## config.mk

```make
export PLATFORM = ihp-sg13g2
export DESIGN_NAME = uart_baud_gen
export DESIGN_NICKNAME = d
export VERILOG_FILES = /design/src/rtl/uart_baud_gen.sv
export SDC_FILE = /design/constraint.sdc
export NUM_CORES = 1
export LEC_CHECK = 0
export ABC_AREA = 1
export ABC_CLOCK_PERIOD_IN_PS = 1600
export BUFFER_PORTS_ARGS = -buffer_cell sg13g2_buf_2
export CAP_MARGIN = 15
export CORE_AREA = 20 20 83 86
export CTS_CLUSTER_SIZE = 4
export DETAILED_ROUTE_END_ITERATION = 10
export DIE_AREA = 0 0 103 106
export GPL_ROUTABILITY_DRIVEN = 0
export RECOVER_POWER = 50
export REMOVE_ABC_BUFFERS = 1
export SLEW_MARGIN = 40
export SYNTH_ARGS = -nofsm -noshare
export SYNTH_HDL_FRONTEND = slang
export SYNTH_SLANG_ARGS = --single-unit
```

## constraint.sdc

```tcl
create_clock -name uart_clk -period 1.6 [get_ports uart_clk]
set_clock_uncertainty 0.1 [all_clocks]
set_input_delay 0.32 -clock uart_clk [delete_from_list [all_inputs] [get_ports uart_clk]]
set_output_delay 0.32 -clock uart_clk [all_outputs]
set_load 0.02 [all_outputs]
```

## src/rtl/uart_baud_gen.sv

```systemverilog
// Fractional-N baud enable generator: a phase accumulator steps by BAUD_RATE each cycle and
// wraps modulo BAUD_CLOCK_SPEED, emitting a one-cycle enable on every wrap.
module uart_baud_gen #(
  parameter int unsigned BAUD_CLOCK_SPEED = 2000000,
  parameter int unsigned BAUD_RATE        = 2000000,
  parameter int unsigned DELAY            = 0
) (
  input  logic uart_clk,
  input  logic uart_rst,
  input  logic uart_hold,
  output logic uart_ena
);

  localparam int unsigned AccW = $clog2(BAUD_CLOCK_SPEED + BAUD_RATE) + 1;

  localparam longint unsigned HoldLoadWide = 64'(DELAY) * 64'(BAUD_RATE);

  localparam logic [AccW-1:0] Inc      = AccW'(BAUD_RATE);
  localparam logic [AccW-1:0] Modulus  = AccW'(BAUD_CLOCK_SPEED);
  localparam logic [AccW-1:0] HoldLoad = AccW'(HoldLoadWide);

  if (!(BAUD_RATE > 0 && BAUD_RATE <= BAUD_CLOCK_SPEED &&
        HoldLoadWide < 64'(BAUD_CLOCK_SPEED))) begin : gen_param_check
    $error("uart_baud_gen: need 0 < BAUD_RATE <= BAUD_CLOCK_SPEED and DELAY*BAUD_RATE < BAUD_CLOCK_SPEED");
  end

  logic [AccW-1:0] acc_q, acc_d;
  logic            ena_q, ena_d;
  logic [AccW-1:0] sum;
  logic            wrap;

  // acc_q stays below Modulus, so sum never exceeds Modulus + Inc and fits AccW bits.
  always_comb begin
    sum   = acc_q + Inc;
    wrap  = (sum >= Modulus);
    acc_d = wrap ? (sum - Modulus) : sum;
    ena_d = wrap;
  end

  // Reset wins over hold; hold discards any pending wrap and reloads the start phase.
  always_ff @(posedge uart_clk) begin
    if (uart_rst) begin
      acc_q <= '0;
      ena_q <= 1'b0;
    end else if (uart_hold) begin
      acc_q <= HoldLoad;
      ena_q <= 1'b0;
    end else begin
      acc_q <= acc_d;
      ena_q <= ena_d;
    end
  end

  assign uart_ena = ena_q;

endmodule

```

# Word-level counts from Yosys, hierarchy flattened
# Index checks and enable logic that the tools add are counted.
dict set report totals {
  output_inout_bits 1
  ff_bits 24
  inputBits 3
}
dict set report classes {
  order_cmp 1
  add_sub_neg 2
  muxes 1
  reduce_logical 1
}
# cell n
set op_table {}
lappend op_table {{$add 23x21->23 const B} 1}
lappend op_table {{$ge 23x21->1 const B} 1}
lappend op_table {{$mux 23} 1}
lappend op_table {{$sub 23x21->23 const B} 1}
lappend op_table {{$reduce_or 2->1} 1}

# Longest topological paths before layout
# Gate-level depths: netlist (run 1).
dict set report logic_depth {
  word_depth 3
  mapped_depth 11
  mapped_depth_nobuf 11
}

# Worst setup path after synthesis (run 1)
# No wires, ideal clock.
dict set report synth_timing {
  kind {register -> register}
  start {register acc_q[9]}
  end {register acc_q[12]}
  required_time_ns 1.382
  period_less_slack_ns 1.235
  stages_incl_launch_ff 11
  t_arrival_ns 1.017
  path_slack_ns 0.365
  cell_sequence {dfrbpq_1 > nand3_1 > nand2_2 > nand2_2 > nand2_2 > nand2_2 > nand2_1 > nand3_1 > nor2b_2 > nand3_1 > nor2b_1}
}
dict set report synth_between {
  elab_chain_cells 3
}
# item line
set synth_rtl {}
lappend synth_rtl {{start: declaration} 27} ;# logic [AccW-1:0] acc_q, acc_d;
lappend synth_rtl {{start signal: assignment} 46} ;# acc_q <= HoldLoad;
lappend synth_rtl {{$add 23x21->23 *} 34} ;# sum = acc_q + Inc;
lappend synth_rtl {{$sub 23x21->23 / $ge 23x21->1 (equally long branches)} {36, 35}}
lappend synth_rtl {{$mux 23 *} 36} ;# acc_d = wrap ? (sum - Modulus) : sum;
# Every way passes the cells marked *; elsewhere a longest branch is shown, timed or not.
# A chain may end at the register's enable or synchronous reset.

# Worst setup path after layout (run 1)
dict set report layout_timing {
  start {register acc_q[9]}
  end {register acc_q[13]}
}
# The elaborated chain is that of the path after synthesis.

==> impl_metrics.py, run 1 <==
metrics = {
    "global_routing": {
        "grt_pass1_wl_mm": 3.41,
        "grt-ovfl-total": 0,
        "grt_usage": 0.0294,
        "antenna_found_initial": 0,
        "grt_max_degree": 9,
        "grt_pass1_vias": 615,
    },
    "synth": {
        "syn_inst": 96,
        "ys_warn_count": 1,
        "ys_seq_area_frac": 0.567,
        "syn_avg_cell_area_sq_um": 15.3,
        "synth_ff_type": "dfrbpq_1",
        "syn_area_sq_um": 1470,
        "synth_cell_types": 19,
        "ys_seq_elements": 17,
    },
    "worst_setup_path": {
        "r2r_end": "acc_q[13]$_SDFF_PP0_",
        "rrSetupSlack_ps": 150,
        "critPathKind": "reg -> reg",
        "r2r-start": "acc_q[9]$_SDFF_PP0_",
        "end_kind": "flip-flop",
        "cp_max_fo": 6,
        "rr_worst_depth": 10,
        "cp_slowest_cell": "nand3_1",
        "critPathLaunchType": "flip-flop",
        "crit_top_cell": "nand2_2",
        "slowest_delay_ps": 230,
        "crit_arrival_ps": 1420,
        "cp.required_ps": 1560,
        "path_cells": "nand3_1, nand2_2, nand2_2, nand2_2, nand2_2, nand2_1, nand3_1, nor2b_2, nand3_1, a21oi_1",
    },
    "timing": {
        "setup_viol": 0,
        "max_freq_ghz": 0.688,
        "grt_setup_unrepaired": "no",
        "hold_violations": 0,
        "relSlewSlack": 0.885,
        "timing.final.crit_share": 0.909,
        "drv_slew": 0,
        "fin_setup_tns_ps": 0,
        "fin_ws_ps": 146,
        "hold_ws_ps": 189,
        "fanout_violations": 0,
        "worstMarginPinSlew_ps": 289,
        "min_period_ps": 1450,
    },
    "routing": {
        "drc": 0,
        "dr.pass1.iters": 2,
        "totalWireLength_mm": 1.97,
        "viasPerCell": 4.83,
        "drt_iter0_markers": 28,
        "vias": 594,
        "avgRoutedWirePerCell_um": 16.0,
        "final_antenna_net_count": 0,
    },
    "die": {
        "fp.dieW_um": 103,
        "core.rowCount": 16,
        "pin_count": 4,
        "fp.coreArea_sq_um": 3770,
        "die_h_um": 106,
        "nWellTaps": 0,
        "start_util": 0.389,
        "die_area_sq_um": 10900,
    },
    "final_layout": {
        "synthToLayoutAreaGrowth_pct": 13.8,
        "num-nets-final": 125,
        "finish.instance_area_sq_um": 1670,
        "n_antenna_cell": 0,
        "drive_gt1_frac": 0.114,
    },
    "clocking": {
        "clock_sinks": 17,
        "cts_setup_buffers": 0,
        "cts_made_buffers": 5,
        "cts-root-buf": "buf_2",
        "clk_latency_ps": 180,
        "clockBufferDepth": 2,
        "post_cts_resized": 0,
        "cts.htree.levels": 2,
        "clk_pin_slew_worst_paths_ps": 60,
        "cts_tree": "built",
        "ctsHoldBuffers": 0,
    },
    "worst_hold_path": {
        "hold_end": "acc_q[20]$_SDFF_PP0_",
        "worstHoldPathCells": 2,
        "hp-start": "acc_q[20]$_SDFF_PP0_",
        "holdCritPathClass": "reg -> reg",
    },
    "power": {
        "p_per_area_nw_per_um2": 449,
        "p_leak_nw": 137,
        "report.power.total_uw": 750,
        "peakVddDrop_mv": 2.29,
    },
    "placement": {
        "dpl_cell_area_sq_um": 1610,
        "hpwl_mm": 1.52,
        "dpl_worst_slack_ps": 162,
        "portBuffers": 3,
    },
    "run_status": {
        "status": "completed",
    },
    "flow_run": {
        "max_cap_violations": 0,
    },
}
[cell type report]
cell class	instances	area [sq um]
fillers	226	2100
flip-flops and latches	17	833
multi-input cells	60	528
tie cells	17	123
inverters	17	94.3
clock buffers	5	45.4
repair buffers	4	32.7
clock inverters	3	16.3
[cells in the mapped netlist (all sizes together) (2+ instances only)]
master / number / area, sq um
inv: 17 / 94.3
nand3: 4 / 36.3
o21ai: 4 / 36.3
nor3: 3 / 27.2
nand2: 19 / 156
nor2b: 5 / 49.0
a21oi: 8 / 72.6
dfrbpq: 17 / 833
nor2: 11 / 79.8
nand4: 2 / 21.8
[kinds of logic (layout without fill, tap and decap cells)]
kind of cell | Yosys count | in the layout | share of synthesized area
XOR/XNOR | 2 | 2 | 0.0198
other | 1 | 17 | 0.00494
AND/OR/NAND/NOR | 46 | 46 | 0.265
flip-flops | 17 | 17 | 0.567
buffers and inverters | 18 | 29 | 0.0691
AO/OA/AOI/OAI | 12 | 12 | 0.0741
[placed cells by master (no fill, tap or decap), types with 2 or more instances in the layout]
cell,n
buf_1,2
nor3_1,3
nand2_1,14
buf_2,7
o21ai_1,4
dfrbpq_1,17
inv_1,19
a21oi_1,8
nor2b_1,4
nand4_1,2
tiehi,17
nand3_1,4
nand2_2,5
nor2_1,11
[worst max-delay path, delay by kind of cell, from the launching register on]
kind / cells / cell delay, ps
simple gates: 9 / 940
flops: 1 / 200
compound gates: 1 / 90
[worst max path at each step]
stage	startpoint	depth (start not counted)	endpoint
finish	acc_q[9]$_SDFF_PP0_	10	acc_q[13]$_SDFF_PP0_
global route	acc_q[7]$_SDFFE_PP0P_	10	acc_q[9]$_SDFF_PP0_
CTS	acc_q[7]$_SDFFE_PP0P_	10	acc_q[13]$_SDFF_PP0_
detailed placement	acc_q[7]$_SDFFE_PP0P_	10	acc_q[13]$_SDFF_PP0_
global placement	acc_q[11]$_SDFF_PP0_	10	acc_q[12]$_SDFF_PP0_
floorplan	acc_q[9]$_SDFF_PP0_	10	acc_q[12]$_SDFF_PP0_
[report_power, final]
group,total [mW],internal [mW],switching [mW]
clock network,0.165,0.0677,0.0969
registers,0.573,0.572,0.000359
logic,0.0132,0.00273,0.0105
total,0.750,0.643,0.108
[state kept, by name (all words and copies together) (netlist names)]
name / count
uart_ena: 1
acc_q: 16
[routing by layer]
layer / routed length, um / track usage / vias up
Metal5: 0 / 0 / -
Metal4: 41 / 0 / 0
Metal3: 758 / 0.0395 / 6
Metal2: 1170 / 0.0851 / 241
Metal1: - / - / 347
[through the flow]
step / util / cells
floorplan: - / 111
global placement: 0.427 / 115
detailed placement: 0.427 / 115
CTS: 0.444 / 123
global route: 0.443 / 123
finish: 0.443 / 123
No activity file was read; power rests on OpenSTA's default activity.
==> run 2: changes to the inputs <==
--- a/config.mk
+++ b/config.mk
@@ -9,10 +9,10 @@
 export ABC_CLOCK_PERIOD_IN_PS = 1600
 export BUFFER_PORTS_ARGS = -buffer_cell sg13g2_buf_2
 export CAP_MARGIN = 15
-export CORE_AREA = 20 20 83 86
+export CORE_AREA = 30 30 93 96
 export CTS_CLUSTER_SIZE = 4
 export DETAILED_ROUTE_END_ITERATION = 10
-export DIE_AREA = 0 0 103 106
+export DIE_AREA = 0 0 123 126
 export GPL_ROUTABILITY_DRIVEN = 0
 export RECOVER_POWER = 50
 export REMOVE_ABC_BUFFERS = 1
==> constraint.sdc (replaced) <==
create_clock -name uart_clk -period 1.6 [get_ports uart_clk]
set_clock_uncertainty 0.1 [all_clocks]
set_input_delay 0.08 -clock uart_clk [delete_from_list [all_inputs] [get_ports uart_clk]]
set_output_delay 0.08 -clock uart_clk [all_outputs]
set_load 0.02 [all_outputs]
==> impl_metrics.py, run 2 (synthesis results as in run 1) <==
metrics = {
    "worst_hold_path": {
        "worstHoldPathCells": 4,
        "holdCritPathClass": "in -> reg",
    },
    "timing": {
        "worstMarginPinSlew_ps": 236,
        "drv_slew": 0,
        "max_freq_ghz": 0.741,
        "hold_violations": 0,
        "relSlewSlack": 0.906,
        "fin_setup_tns_ps": 0,
        "grt_setup_unrepaired": "no",
        "timing.final.crit_share": 0.844,
        "min_period_ps": 1350,
        "fanout_violations": 0,
        "setup_viol": 0,
        "hold_ws_ps": 36.0,
    },
    "worst_setup_path": {
        "critPathBufInv": 1,
        "critPathLaunchType": "flip-flop",
        "cp.required_ps": 1580,
        "path_cells": "nand3_1, nand2_2, nand2_1, nand2_1, nand2_2, nand2_1, nand3_1, buf_4, nor2b_2, nand3_1, nor2b_1",
        "cp_slowest_cell": "dfrbpq_1",
        "cp.depth": 11,
        "rr_worst_depth": 11,
        "crit_family": "simple AND/OR/NAND/NOR gates",
        "slowest_delay_ps": 210,
        "critPathKind": "reg -> reg",
        "end_kind": "flip-flop",
        "crit_arrival_ps": 1330,
        "cp_max_fo": 6,
    },
    "final_layout": {
        "drive_gt1_frac": 0.105,
        "synthToLayoutAreaGrowth_pct": 14.3,
        "layout_commonest_cell": "inv_1",
        "n_antenna_cell": 0,
        "num-nets-final": 126,
        "largest_reg_flops": 16,
        "max_flop_register": "acc_q",
        "num-fill-cells": 263,
        "layout_common_cells": "inv_1 (19), dfrbpq_1 (17), tiehi (17), nand2_1 (16), nor2_1 (11)",
    },
    "global_routing": {
        "grt_max_degree": 9,
        "grt_pass1_wl_mm": 3.16,
        "grt_pass1_vias": 610,
        "grt-ovfl-total": 0,
        "grt_usage": 0.0188,
        "antenna_found_initial": 0,
    },
    "die": {
        "fp.coreArea_sq_um": 4010,
        "core.rowCount": 17,
        "die_h_um": 126,
        "start_util": 0.367,
        "pin_count": 4,
        "fp.dieW_um": 123,
        "nWellTaps": 0,
        "die_area_sq_um": 15500,
    },
    "clocking": {
        "clk_latency_ps": 190,
        "ctsHoldBuffers": 0,
        "clockBufferDepth": 2,
        "clock_sinks": 17,
        "cts-root-buf": "buf_2",
        "cts_made_buffers": 5,
        "clk_pin_slew_worst_paths_ps": 50,
        "cts_tree": "built",
        "cts.htree.levels": 2,
    },
    "routing": {
        "viasPerCell": 4.79,
        "drc": 0,
        "vias": 594,
        "dr_wl_metal4_um": 21,
        "dr.pass1.iters": 6,
        "drt_iter0_markers": 31,
        "metal2_length_um": 969,
        "avgRoutedWirePerCell_um": 14.3,
        "totalWireLength_mm": 1.77,
        "dr_wl_metal3_um": 780,
        "final_antenna_net_count": 0,
    },
    "power": {
        "p_per_area_nw_per_um2": 444,
        "p_leak_nw": 148,
        "peakVddDrop_mv": 4.51,
    },
    "placement": {
        "portBuffers": 3,
        "hpwl_mm": 1.40,
    },
    "flow_run": {
        "max_cap_violations": 0,
    },
    "run_status": {
        "status": "completed",
    },
}
run 2: cell types whose count changed in the layout (fill, tap and decap cells not counted):
cell and delta:
nand2_2 -2, buf_4 +1, nand2_1 +2
run 2: path summary, 6_finish.rpt:
kind	from	end	slack (ps)
max	acc_q[7]$_SDFFE_PP0P_	acc_q[12]$_SDFF_PP0_	250
max reg2reg	acc_q[7]$_SDFFE_PP0P_	acc_q[12]$_SDFF_PP0_	250
min	uart_hold	acc_q[13]$_SDFF_PP0_	40
min reg2reg	acc_q[20]$_SDFF_PP0_	acc_q[20]$_SDFF_PP0_	180
run 2: area by class of cell:
type	instances	area (sq um)	area share
Multi-Input combinational cell	60	521	0.310
Tie cell	17	123	0.0734
Sequential cell	17	833	0.496
Clock inverter	3	16.3	0.00972
Inverter	17	94.3	0.0562
Clock buffer	5	45.4	0.0270
Timing Repair Buffer	5	47.2	0.0281
run 2: worst min-delay path: cells and delay by family:
kind,cells,cell delay (ps)
and+or+nand+nor,2,130
AOI/OAI and AO/OA,1,30
buffers and inverters,1,50
run 2: power by group:
group	internal [mW]	total, mW	switching [mW]
Sequential	0.573	0.573	0.000112
Combinational	0.00274	0.0126	0.00983
Clock	0.0675	0.161	0.0932
Total	0.643	0.746	0.103
run 2: metal layers:
metal   vias to the layer above  part of all wire  global-route usage
Metal5                        -                 0                   0
Metal4                        0             0.012                   0
Metal3                        3              0.44              0.0320
Metal2                      244              0.55              0.0448
Metal1                      347                 -                   -
run 2: stage by stage:
stage	total power [mW]	area (sq um)	utilization	setup slack, ps	cells
2_1_floorplan	0.590	1580	-	365	111
3_3_place_gp	0.594	1610	0.402	199	115
3_5_place_dp	0.595	1610	0.402	188	115
4_1_cts	0.755	1670	0.418	167	123
5_1_grt	0.775	1680	0.419	65.9	124
6_report	0.746	1680	0.419	250	124
run 2: repair_timing:
item,in CTS,in global routing
resized for setup,0,0
setup buffers,0,1
endpoints found under the setup margin,0,3
==> run 3: changes to the inputs <==
--- a/config.mk
+++ b/config.mk
@@ -5,8 +5,8 @@
 export SDC_FILE = /design/constraint.sdc
 export NUM_CORES = 1
 export LEC_CHECK = 0
-export ABC_AREA = 1
-export ABC_CLOCK_PERIOD_IN_PS = 1600
+export ABC_AREA = 0
+export ABC_CLOCK_PERIOD_IN_PS = 1400
 export BUFFER_PORTS_ARGS = -buffer_cell sg13g2_buf_2
 export CAP_MARGIN = 15
 export CORE_AREA = 30 30 93 96
==> constraint.sdc (replaced) <==
create_clock -name uart_clk -period 1.4 [get_ports uart_clk]
set_clock_uncertainty 0.1 [all_clocks]
set_input_delay 0.07 -clock uart_clk [delete_from_list [all_inputs] [get_ports uart_clk]]
set_output_delay 0.07 -clock uart_clk [all_outputs]
set_load 0.02 [all_outputs]
==> impl_metrics.py, run 3 <==
metrics = {
    "worst_setup_path": {
        "critPathKind": "reg -> reg",
        "rrSetupSlack_ps": 130,
        "crit_family": "simple AND/OR/NAND/NOR gates",
        "crit_arrival_ps": 1240,
        "r2r_end": "acc_q[12]$_SDFF_PP0_",
        "end_kind": "flip-flop",
        "critPathBufInv": 1,
        "rr_worst_depth": 6,
        "cp_max_fo": 7,
        "cp_slowest_cell": "dfrbpq_1",
        "path_cells": "nor4_2, nand2b_1, a21oi_2, buf_1, or3_1, a21oi_1",
        "cp.required_ps": 1370,
        "slowest_delay_ps": 240,
        "r2r-start": "acc_q[18]$_SDFF_PP0_",
        "critPathLaunchType": "flip-flop",
    },
    "clocking": {
        "cts_tree": "built",
        "clk_latency_ps": 200,
        "cts-root-buf": "buf_2",
        "clockBufferDepth": 2,
        "cts_made_buffers": 5,
        "cts.htree.levels": 2,
        "post_cts_resized": 0,
        "clock_sinks": 17,
        "clk_pin_slew_worst_paths_ps": 60,
    },
    "routing": {
        "metal2_length_mm": 1.51,
        "dr_wl_metal4_um": 75,
        "viasPerCell": 5.60,
        "drc": 0,
        "dr.pass1.iters": 4,
        "vias": 745,
        "totalWireLength_mm": 2.62,
        "final_antenna_net_count": 0,
        "drt_iter0_markers": 42,
        "avgRoutedWirePerCell_um": 19.7,
        "dr_wl_metal3_mm": 1.03,
    },
    "global_routing": {
        "grt-ovfl-total": 0,
        "grt_pass1_vias": 752,
        "grt_pass1_wl_mm": 4.35,
        "grt_usage": 0.0256,
        "antenna_found_initial": 0,
        "grt_max_degree": 9,
    },
    "die": {
        "fp.dieW_um": 123,
        "nWellTaps": 0,
        "die_area_sq_um": 15500,
        "die_h_um": 126,
        "fp.coreArea_sq_um": 4010,
        "start_util": 0.412,
        "pin_count": 4,
        "core.rowCount": 17,
    },
    "final_layout": {
        "drive_gt1_frac": 0.0977,
        "fin_util": 0.474,
        "regArea_sq_um": 833,
        "multi_input_area_sq_um": 757,
        "n_antenna_cell": 0,
        "largest_reg_flops": 16,
        "num-fill-cells": 256,
        "num-nets-final": 135,
        "layout_common_cells": "dfrbpq_1 (17), tiehi (17), a21oi_1 (15), o21ai_1 (12), nand2_1 (9)",
        "synthToLayoutAreaGrowth_pct": 15.2,
        "max_flop_register": "acc_q",
        "finish.instance_area_sq_um": 1900,
    },
    "timing": {
        "worstMarginPinSlew_ps": 283,
        "grt_setup_unrepaired": "no",
        "timing.final.crit_share": 0.906,
        "hold_ws_ps": 78.5,
        "drv_slew": 0,
        "setup_viol": 0,
        "hold_violations": 0,
        "max_freq_ghz": 0.788,
        "min_period_ps": 1270,
        "fin_setup_tns_ps": 0,
        "fanout_violations": 0,
        "relSlewSlack": 0.887,
    },
    "synth": {
        "synth_ff_type": "dfrbpq_1",
        "ys_seq_area_frac": 0.504,
        "ys_warn_count": 1,
        "synth.most_common_cell": "dfrbpq_1",
        "synth_common_cells": "dfrbpq_1 (17), a21oi_1 (15), o21ai_1 (12)",
        "ys_top_cells_by_area": "dfrbpq_1 (50%), a21oi_1 (8.2%), o21ai_1 (6.6%)",
        "synth_cell_types": 25,
        "syn_inst": 101,
        "synth_top_area_share": 0.504,
        "syn_avg_cell_area_sq_um": 16.3,
        "ys_seq_elements": 17,
        "synth_area_leader_cell": "dfrbpq_1",
        "syn_area_sq_um": 1650,
    },
    "worst_hold_path": {
        "holdCritPathClass": "in -> reg",
        "hold_end": "acc_q[8]$_SDFF_PP0_",
        "hp-start": "uart_rst",
        "worstHoldPathCells": 4,
    },
    "power": {
        "peakVddDrop_mv": 3.17,
        "p_sw_uw": 130,
        "p_per_area_nw_per_um2": 456,
        "p_leak_nw": 135,
        "comb_power_share": 0.022,
        "seq_power_share": 0.754,
        "p_clk_frac": 0.224,
        "internal-power_uw": 737,
        "swShare": 0.150,
    },
    "flow_run": {
        "max_cap_violations": 0,
    },
    "run_status": {
        "status": "completed",
    },
    "placement": {
        "dpl_cell_area_sq_um": 1800,
        "hpwl_mm": 1.82,
        "portBuffers": 3,
    },
}
-- run 3: cell types whose count changed in the layout (fill, tap and decap cells not counted), moves of 3 or more --
cell and delta:
inv_1 -13, o21ai_1 +8, a21oi_1 +7, nand2_1 -7, nor2_1 -7, buf_1 +5, or3_1 +5, a21o_1 +3
and2_1 +3, nand2_2 -3, nor2b_1 -3
-- run 3: kinds of logic (layout without fill, tap and decap cells) --
logic type,Yosys count,count (layout),synth area share
buffers and inverters,7,23,0.0319
other,1,17,0.00440
AND/OR/NAND/NOR,43,43,0.258
flip-flops,17,17,0.504
multiplexers,1,1,0.0110
AO/OA/AOI/OAI,32,32,0.190
-- run 3: cell type report --
| cell class | count | area share |
|---|---|---|
| sequential | 17 | 0.438 |
| multi-input combinational | 76 | 0.398 |
| tie | 17 | 0.0649 |
| timing repair buffer | 12 | 0.0582 |
| clock buffer | 5 | 0.0239 |
| clock inverter | 3 | 0.00859 |
| inverter | 3 | 0.00859 |
-- run 3: tightest hold or removal path: stages --
cell and delay, ps:
buf_2 60, nor2_1 40, and2_1 70, mux2_1 110
-- run 3: repair_timing --
| action | CTS | global route |
|---|---|---|
| hold buffers | 2 | 0 |
| endpoints found under the setup margin | 0 | 3 |
| hold endpoints to repair | 1 | 0 |
| setup buffers | 0 | 2 |
-- run 3: through the flow --
step	setup WS, ps	instances	power (mW)
after CTS	75.5	131	0.876
after global routing	37.1	133	0.901
after floorplan	248	113	0.674
after global placement	153	121	0.680
final	132	133	0.868
after detailed placement	109	121	0.681
-- run 3: worst max path at each step --
stage | to | start | cells past startpoint | slack [ps]
5_1_grt | acc_q[12]$_SDFF_PP0_ | acc_q[18]$_SDFF_PP0_ | 6 | 40
2_1_floorplan | acc_q[13]$_SDFF_PP0_ | acc_q[7]$_SDFFE_PP0P_ | 5 | 250
4_1_cts | acc_q[12]$_SDFF_PP0_ | acc_q[18]$_SDFF_PP0_ | 6 | 80
6_report | acc_q[12]$_SDFF_PP0_ | acc_q[18]$_SDFF_PP0_ | 6 | 130
3_3_place_gp | acc_q[12]$_SDFF_PP0_ | acc_q[18]$_SDFF_PP0_ | 6 | 150
3_5_place_dp | acc_q[12]$_SDFF_PP0_ | acc_q[18]$_SDFF_PP0_ | 6 | 110
-- run 3: power groups by stage --
stage	combinational, mW	clock (mW)	sequential, mW
6_report	0.0193	0.195	0.654
3_5_place_dp	0.0156	0	0.665
5_1_grt	0.0224	0.227	0.652
2_1_floorplan	0.00837	0	0.666
4_1_cts	0.0188	0.204	0.653
3_3_place_gp	0.0153	0	0.665
-- run 3: routing by layer --
layer	track usage	up-vias	share of wire
Metal1	-	418	-
Metal2	0.0648	316	0.58
Metal3	0.0394	11	0.39
Metal4	0.00149	0	0.029
Metal5	0	-	0
